$ cat config.mk
export PLATFORM = ihp-sg13g2
export DESIGN_NAME = reg_file_2r1w
export DESIGN_NICKNAME = d
export VERILOG_FILES = /design/src/rtl/reg_file_2r1w.sv
export SDC_FILE = /design/constraint.sdc
export NUM_CORES = 1
export LEC_CHECK = 0
export BUFFER_PORTS_ARGS = -buffer_cell sg13g2_buf_2
export CAP_MARGIN = 10
export CORE_MARGIN = 22
export CORE_UTILIZATION = 51
export DETAILED_ROUTE_END_ITERATION = 8
export MAX_ROUTING_LAYER = Metal4
export PLACE_DENSITY = 0.81
export SLEW_MARGIN = 20
export SYNTH_ARGS = -nofsm -noshare
export SYNTH_HDL_FRONTEND = slang
export SYNTH_SLANG_ARGS = --single-unit
$ cat constraint.sdc
create_clock -name clk -period 1.1 [get_ports clk]
set_clock_uncertainty 0.05 [all_clocks]
set_input_delay 0.22 -clock clk [delete_from_list [all_inputs] [get_ports clk]]
set_output_delay 0.22 -clock clk [all_outputs]
set_load 0.01 [all_outputs]
$ cat src/rtl/reg_file_2r1w.sv
// Two-read, one-write register file with a built-in clear sequencer that zeroes every entry
// after reset and on request. Define REG_FILE_2R1W_BYPASS_EN for same-cycle write-to-read bypass.
module reg_file_2r1w #(
  parameter int unsigned B = 8,
  parameter int unsigned W = 2
) (
  input  logic         clk,
  input  logic         rst_n,
  input  logic         wr_en,
  input  logic [W-1:0] w_addr,
  input  logic [B-1:0] w_data,
  input  logic [W-1:0] r_addr0,
  output logic [B-1:0] r_data0,
  input  logic [W-1:0] r_addr1,
  output logic [B-1:0] r_data1,
  input  logic         clr_req,
  output logic         busy
);

  localparam int unsigned Depth = 2 ** W;

  typedef enum logic {StClear, StIdle} state_e;

  state_e         state_q, state_d;
  logic [W-1:0]   clr_addr_q, clr_addr_d;
  logic [B-1:0]   mem_q [Depth];

  logic           mem_we;
  logic [W-1:0]   mem_waddr;
  logic [B-1:0]   mem_wdata;

  always_ff @(posedge clk or negedge rst_n) begin
    if (!rst_n) begin
      state_q    <= StClear;
      clr_addr_q <= '0;
    end else begin
      state_q    <= state_d;
      clr_addr_q <= clr_addr_d;
    end
  end

  always_comb begin
    state_d    = state_q;
    clr_addr_d = clr_addr_q;
    unique case (state_q)
      StClear: begin
        if (&clr_addr_q) begin
          state_d    = StIdle;
          clr_addr_d = '0;
        end else begin
          clr_addr_d = clr_addr_q + W'(1);
        end
      end
      StIdle: begin
        // clr_req only takes effect from idle, so a request mid-clear never extends it.
        if (clr_req) begin
          state_d    = StClear;
          clr_addr_d = '0;
        end
      end
      default: begin
        state_d    = StClear;
        clr_addr_d = '0;
      end
    endcase
  end

  assign busy = (state_q == StClear);

  // The clear owns the write port while busy; rst_n gates it so reset never touches the array.
  always_comb begin
    mem_we    = 1'b0;
    mem_waddr = w_addr;
    mem_wdata = w_data;
    if (rst_n) begin
      if (busy) begin
        mem_we    = 1'b1;
        mem_waddr = clr_addr_q;
        mem_wdata = '0;
      end else begin
        mem_we    = wr_en;
      end
    end
  end

  always_ff @(posedge clk) begin
    if (mem_we) begin
      mem_q[mem_waddr] <= mem_wdata;
    end
  end

  always_comb begin
    r_data0 = '0;
    r_data1 = '0;
    if (!busy) begin
      r_data0 = mem_q[r_addr0];
      r_data1 = mem_q[r_addr1];
`ifdef REG_FILE_2R1W_BYPASS_EN
      if (wr_en && (r_addr0 == w_addr)) begin
        r_data0 = w_data;
      end
      if (wr_en && (r_addr1 == w_addr)) begin
        r_data1 = w_data;
      end
`endif
    end
  end

endmodule

==> results of run 1 <==
-- metal layers --
layer   part of all wire (%)  routed length (um)
Metal2                    60                3820
Metal3                    39                2450
Metal4                  0.82                  52
Metal5                     0                   0
-- worst register-to-register path: cells and delay by family, from the launching register on --
family,cells,stage delay [ns]
multiplexers,2,0.40
buffers and inverters,1,0.11
flip-flops,1,0.24
AND/OR/NAND/NOR,2,0.15
-- what timing repair did --
item,4_1_cts,5_1_grt
setup buffers,3,0
pin swaps,1,4
cloned,0,0
hold buffers,0,0
gates resized for setup,8,12
endpoints found under the setup margin,46,47
-- where the power goes --
group / internal [mW] / switching (mW) / total [mW]
Clock: 0.313 / 0.312 / 0.625
Sequential: 2.51 / 0.279 / 2.79
Combinational: 1.02 / 0.559 / 1.58
-- sequential cells by signal (all words and copies together) (netlist names) --
| signal | cells |
|---|---|
| mem_q | 32 |
| clr_addr_q | 2 |
| state_q | 1 |
-- final cells by class --
cell class                 instances  area [um^2]
clock buffer                       9          131
clock inverter                     5         27.2
fill                             286         2100
inverter                           5         30.8
multi-input combinational         91         1600
sequential                        35         1730
tie                               32          232
timing repair buffer              47          633
-- layout by cell type, fill, tap and decap left out, drive strengths merged --
cell type / count
a22oi: 1
and2: 24
buf: 56
dfrbpq: 35
inv: 10
mux2: 33
mux4: 16
nand2: 5
nand2b: 2
nand3: 2
nor2b: 1
nor3: 1
o21ai: 4
or2: 1
tiehi: 32
xor2: 1
-- metrics by stage --
| step | TNS (ns) | utilization (%) | cell area (um^2) | std cells |
|---|---|---|---|---|
| floorplan | 0 | - | 3650 | 172 |
| global placement | 0 | 63.3 | 4100 | 207 |
| detailed placement | -0.116 | 63.3 | 4100 | 207 |
| CTS | 0 | 66.7 | 4320 | 224 |
| global route | -0.500 | 67.6 | 4380 | 224 |
| finish | 0 | 67.6 | 4380 | 224 |
-- cell families (layout without fill, tap and decap cells) --
logic type / count (synthesis) / in the layout
AO/OA/AOI/OAI: 5 / 5
XOR/XNOR: 1 / 1
buffers and inverters: 14 / 66
flip-flops: 35 / 35
multiplexers: 49 / 49
other: 1 / 32
AND/OR/NAND/NOR: 36 / 36
-- cell usage after synthesis (all sizes together) --
cell,number,area [um^2]
and2,24,218
dfrbpq,35,1710
mux4,16,610
inv,5,29.0
nor2b,1,9.07
xor2,1,14.5
mux2,33,599
o21ai,4,36.3
nand3,2,18.1
nand2b,2,18.1
or2,1,9.07
buf,9,76.2
a22oi,1,10.8
tiehi,1,7.26
nand2,5,36.3
nor3,1,16.3
-- worst paths after layout --
path	cells past startpoint	start	to	slack (ns)
setup reg to reg	5	state_q	mem_q[1][5]	0.03
hold reg to reg	1	mem_q[1][0]	mem_q[1][0]	0.28
min in group clk	3	clr_req	state_q	0.18
setup / recovery	4	state_q	r_data0[6]	0.02
max in group asynchronous	1	rst_n	clr_addr_q[0]	0.81
hold / removal	1	rst_n	state_q	0.17
==> summary.md, run 1 <==
| Metric | Value |
|---|---|
| Metal3 layer usage reported by global route | `8.11%` |
| Crit path max-delay family | `buffers and inverters` |
| Xor-xnor portion of the synthesized cell area | `0.424%` |
| Ratio of cells with drive above 1 in the final layout | `29.5%` |
| Least-Margin Pin Slew | `0.171 ns` |
| Final count of pins violating max slew | `0` |
| Global-route wire length before repair | `9660 um` |
| Critical Path Fanout Max | `8` |
| CP cell instances | `buf_8 > buf_16 > and2_1 > buf_2` |
| DP Wirelength | `4720 um` |
| GR Layer Usage Metal2 | `15.7%` |
| Die area | `0.0159 mm^2` |
| Tapcell count | `0` |
| FF+latch count, synth | `35` |
| CTS Buffer Depth | `2` |
| Clock sink count | `35` |
| Post-Syn Instances | `141` |
| CTS root buf | `buf_4` |
| Relative max-transition margin | `93.2%` |
| DRC | `0` |
| Worst min path class | `in -> async` |
| GPL Wtd Cong | `0.600` |
| Row count | `21` |
| Core area | `0.00648 mm^2` |
| CP max stage cell | `dfrbpq_2` |
| Synth cell types | `18` |
| Worst EP arrival | `0.81 ns` |
| Min Hold Slack | `0.172 ns` |
| Worst-Skew Late Latency | `0.22 ns` |
| VDD IR max | `11.2 mV` |
| Nets | `239` |
| Compound-Gate Fraction of Synth Area | `1.38%` |
| Routed vias/inst | `5.75` |
| Drt first pass iters | `4` |
| Sequential area share after synthesis | `50.1%` |
| Placement Setup Slack | `-0.0210 ns` |
| Setup violations, final | `0` |
| CP Buf/Inv Count | `3` |
| H-tree levels | `3` |
| Fmax | `928 MHz` |
| Status | `finished, final reports clean` |
| Synth warnings | `1` |
| Critical Path Max Stage Delay | `0.24 ns` |
| Die height | `126 um` |
| Setup ws final | `0.0225 ns` |
| RSZ-0062 raised after global routing | `true` |
| Area delta synth->final | `28.0%` |
| Post-DRT Antenna Nets | `0` |
| Max-fanout violation count | `0` |
| Mux share of post-synthesis cell area | `35.3%` |
| Gr busiest metal | `Metal2` |
| Antenna violations before repair | `0` |
| Final Hold Fails | `0` |
| Routed via count | `1289` |
| Vias in the first global route | `1375` |
| Metal4 Use GR | `0%` |
| Num CTS Buffers | `9` |
| Max-cap violations | `0` |
| DR WL/cell | `28.2 um` |
| Final period util | `98.0%` |
| Initial Util | `52.8%` |
| Leakage power | `165 nW` |
| Largest family of logic cells by synthesized area | `multiplexers` |
| Worst-path clk slew | `0.04 ns` |
| Worst path required time | `0.83 ns` |
| PortBufs | `34` |
| Pin count of the biggest net entering global routing | `9` |
| Total gr overflow | `0` |
| CP Class | `reg -> out` |
| Power, Total | `4.99 mW` |
| Startpoint types | `register` |
| Diode count | `0` |
| Crit path capture type | `output port` |
| Iteration-0 DRC Markers | `43` |
| Mean Syn Cell Area | `24.3 um^2` |
| CTS tree | `built` |
| Final WL | `6330 um` |
| Pwr/cell area | `1140 mW/mm^2` |
| Die Wd | `126 um` |
| Min cycle time layout | `1.08 ns` |
| Number of I/O pins | `35` |
| Area share of and/or/nand/nor cells after synthesis | `9.49%` |
| Cell Area, Synth | `0.00342 mm^2` |
| All-Layer GR Usage | `7.94%` |
No activity file was read; power rests on OpenSTA's default activity.
==> run 2, diff against run 1 <==
CORE_MARGIN = 24   (was 22)
==> summary.md, run 2 (same netlist as run 1, synthesis figures left out) <==
| Metric | Value |
|---|---|
| Vias in the first global route | `1356` |
| CTS Buffer Depth | `2` |
| Critical Path Fanout Max | `8` |
| Final period util | `102%` |
| Failing checks | `setup timing` |
| Top Registers | `mem_q: 32 flops, clr_addr_q: 2 flops, state_q: 1 flops` |
| Post-DRT Antenna Nets | `0` |
| Placement Setup Slack | `-0.0220 ns` |
| Worst-path clk slew | `0.04 ns` |
| Largest register FFs | `32` |
| Final WL | `6780 um` |
| Die height | `130 um` |
| Die Wd | `130 um` |
| PortBufs | `34` |
| Final Hold Fails | `0` |
| Fmax | `894 MHz` |
| Metal3 layer usage reported by global route | `7.64%` |
| CP Class | `reg -> reg` |
| Ratio of cells with drive above 1 in the final layout | `32.3%` |
| Max-cap violations | `0` |
| TNS Setup | `-0.111 ns` |
| Routed vias/inst | `5.79` |
| Relative max-transition margin | `93.2%` |
| Commonest non-fill, non-tap cells in the layout | `35 x buf_2, 32 x mux2_1, 32 x tiehi` |
| Max-fanout violation count | `0` |
| DRC | `0` |
| Diode count | `0` |
| Global-route wire length before repair | `9920 um` |
| Tapcell count | `0` |
| GPL Wtd Cong | `0.597` |
| Num CTS Buffers | `9` |
| Startpoint types | `register` |
| CTS tree | `built` |
| Status | `finished with violations` |
| DP Wirelength | `5030 um` |
| Antenna violations before repair | `0` |
| Area delta synth->final | `27.4%` |
| Pin count of the biggest net entering global routing | `9` |
| Routed via count | `1291` |
| Die area | `0.0169 mm^2` |
| DR WL/cell | `30.4 um` |
| Most common cell after layout, fill and taps aside | `buf_2` |
| Total gr overflow | `0` |
| CTS root buf | `buf_4` |
| Fillers | `292` |
| Utilization after layout | `67.3%` |
| Clock sink count | `35` |
| Setup ws final | `-0.0189 ns` |
| Largest reg by FF count | `mem_q` |
| Number of I/O pins | `35` |
| Core area | `0.00648 mm^2` |
| Worst EP arrival | `1.17 ns` |
| GR Layer Usage Metal2 | `14.7%` |
| RSZ-0062 raised after global routing | `true` |
| Iteration-0 DRC Markers | `111` |
| Min Hold Slack | `0.178 ns` |
| Gr busiest metal | `Metal2` |
| Nets | `238` |
| Metal4 Use GR | `0%` |
| Drt first pass iters | `4` |
| Least-Margin Pin Slew | `0.170 ns` |
| Crit path capture type | `register` |
| Final count of pins violating max slew | `0` |
| Worst path required time | `1.15 ns` |
| Worst-Skew Late Latency | `0.22 ns` |
| Leakage power | `167 nW` |
| Setup violations, final | `8` |
| Initial Util | `52.8%` |
| All-Layer GR Usage | `7.48%` |
| H-tree levels | `3` |
| VDD IR max | `10.9 mV` |
| Pwr/cell area | `1150 mW/mm^2` |
| Min cycle time layout | `1.12 ns` |
| Worst min path class | `in -> async` |
| Row count | `21` |
| Hold Buf Count CTS | `0` |
==> run 2: cell types whose count changed in the layout (fill, tap and decap cells not counted), sizes merged <==
cell	change
buf	-1
==> run 2: final cells by class <==
cell class / count / area (um^2) / share of cell area, %
tie cells: 32 / 232 / 5.33
clock inverters: 5 / 27.2 / 0.624
flip-flops and latches: 35 / 1740 / 39.8
clock buffers: 9 / 131 / 3.00
multi-input cells: 91 / 1610 / 37.0
repair buffers: 46 / 591 / 13.6
inverters: 5 / 29.0 / 0.666
==> run 2: final timing paths <==
check	startpoint	to	slack [ns]	cells after the start
worst min-delay path	rst_n	clr_addr_q[0]	0.18	1
max in group asynchronous	rst_n	state_q	0.79	1
worst max-delay path	state_q	mem_q[0][7]	-0.02	6
min in group clk	clr_req	clr_addr_q[0]	0.18	3
worst min register to register	mem_q[0][6]	mem_q[0][6]	0.28	1
worst max register to register	state_q	mem_q[0][7]	-0.02	6
==> run 2: worst max-delay path, stage by stage (launching register included) <==
cell and delay, ns:
dfrbpq_2 0.23, buf_2 0.10, nor2b_2 0.11, a22oi_1 0.10
nor3_2 0.14, buf_8 0.12, mux2_1 0.16
==> run 2: timing repair <==
item,CTS,global route
endpoints found under the setup margin,14,40
pin swaps,0,2
gates resized for setup,4,22
setup buffers,1,2
==> run 2: power breakdown <==
part / internal (mW) / switching, mW / total [mW]
logic: 0.990 / 0.557 / 1.55
registers: 2.53 / 0.304 / 2.83
clock network: 0.313 / 0.302 / 0.615
==> run 2: stage by stage <==
| step | instance area, um^2 | power (mW) | std cells |
|---|---|---|---|
| after floorplan | 3650 | 3.73 | 172 |
| after global placement | 4080 | 4.11 | 206 |
| after detailed placement | 4080 | 4.23 | 206 |
| after CTS | 4250 | 4.86 | 221 |
| after global routing | 4360 | 5.22 | 223 |
| final | 4360 | 4.99 | 223 |
==> run 2: per-layer routing <==
metal	vias to the layer above	wire length [um]
Metal1	683	-
Metal5	-	0
Metal4	0	97
Metal2	584	4030
Metal3	24	2650
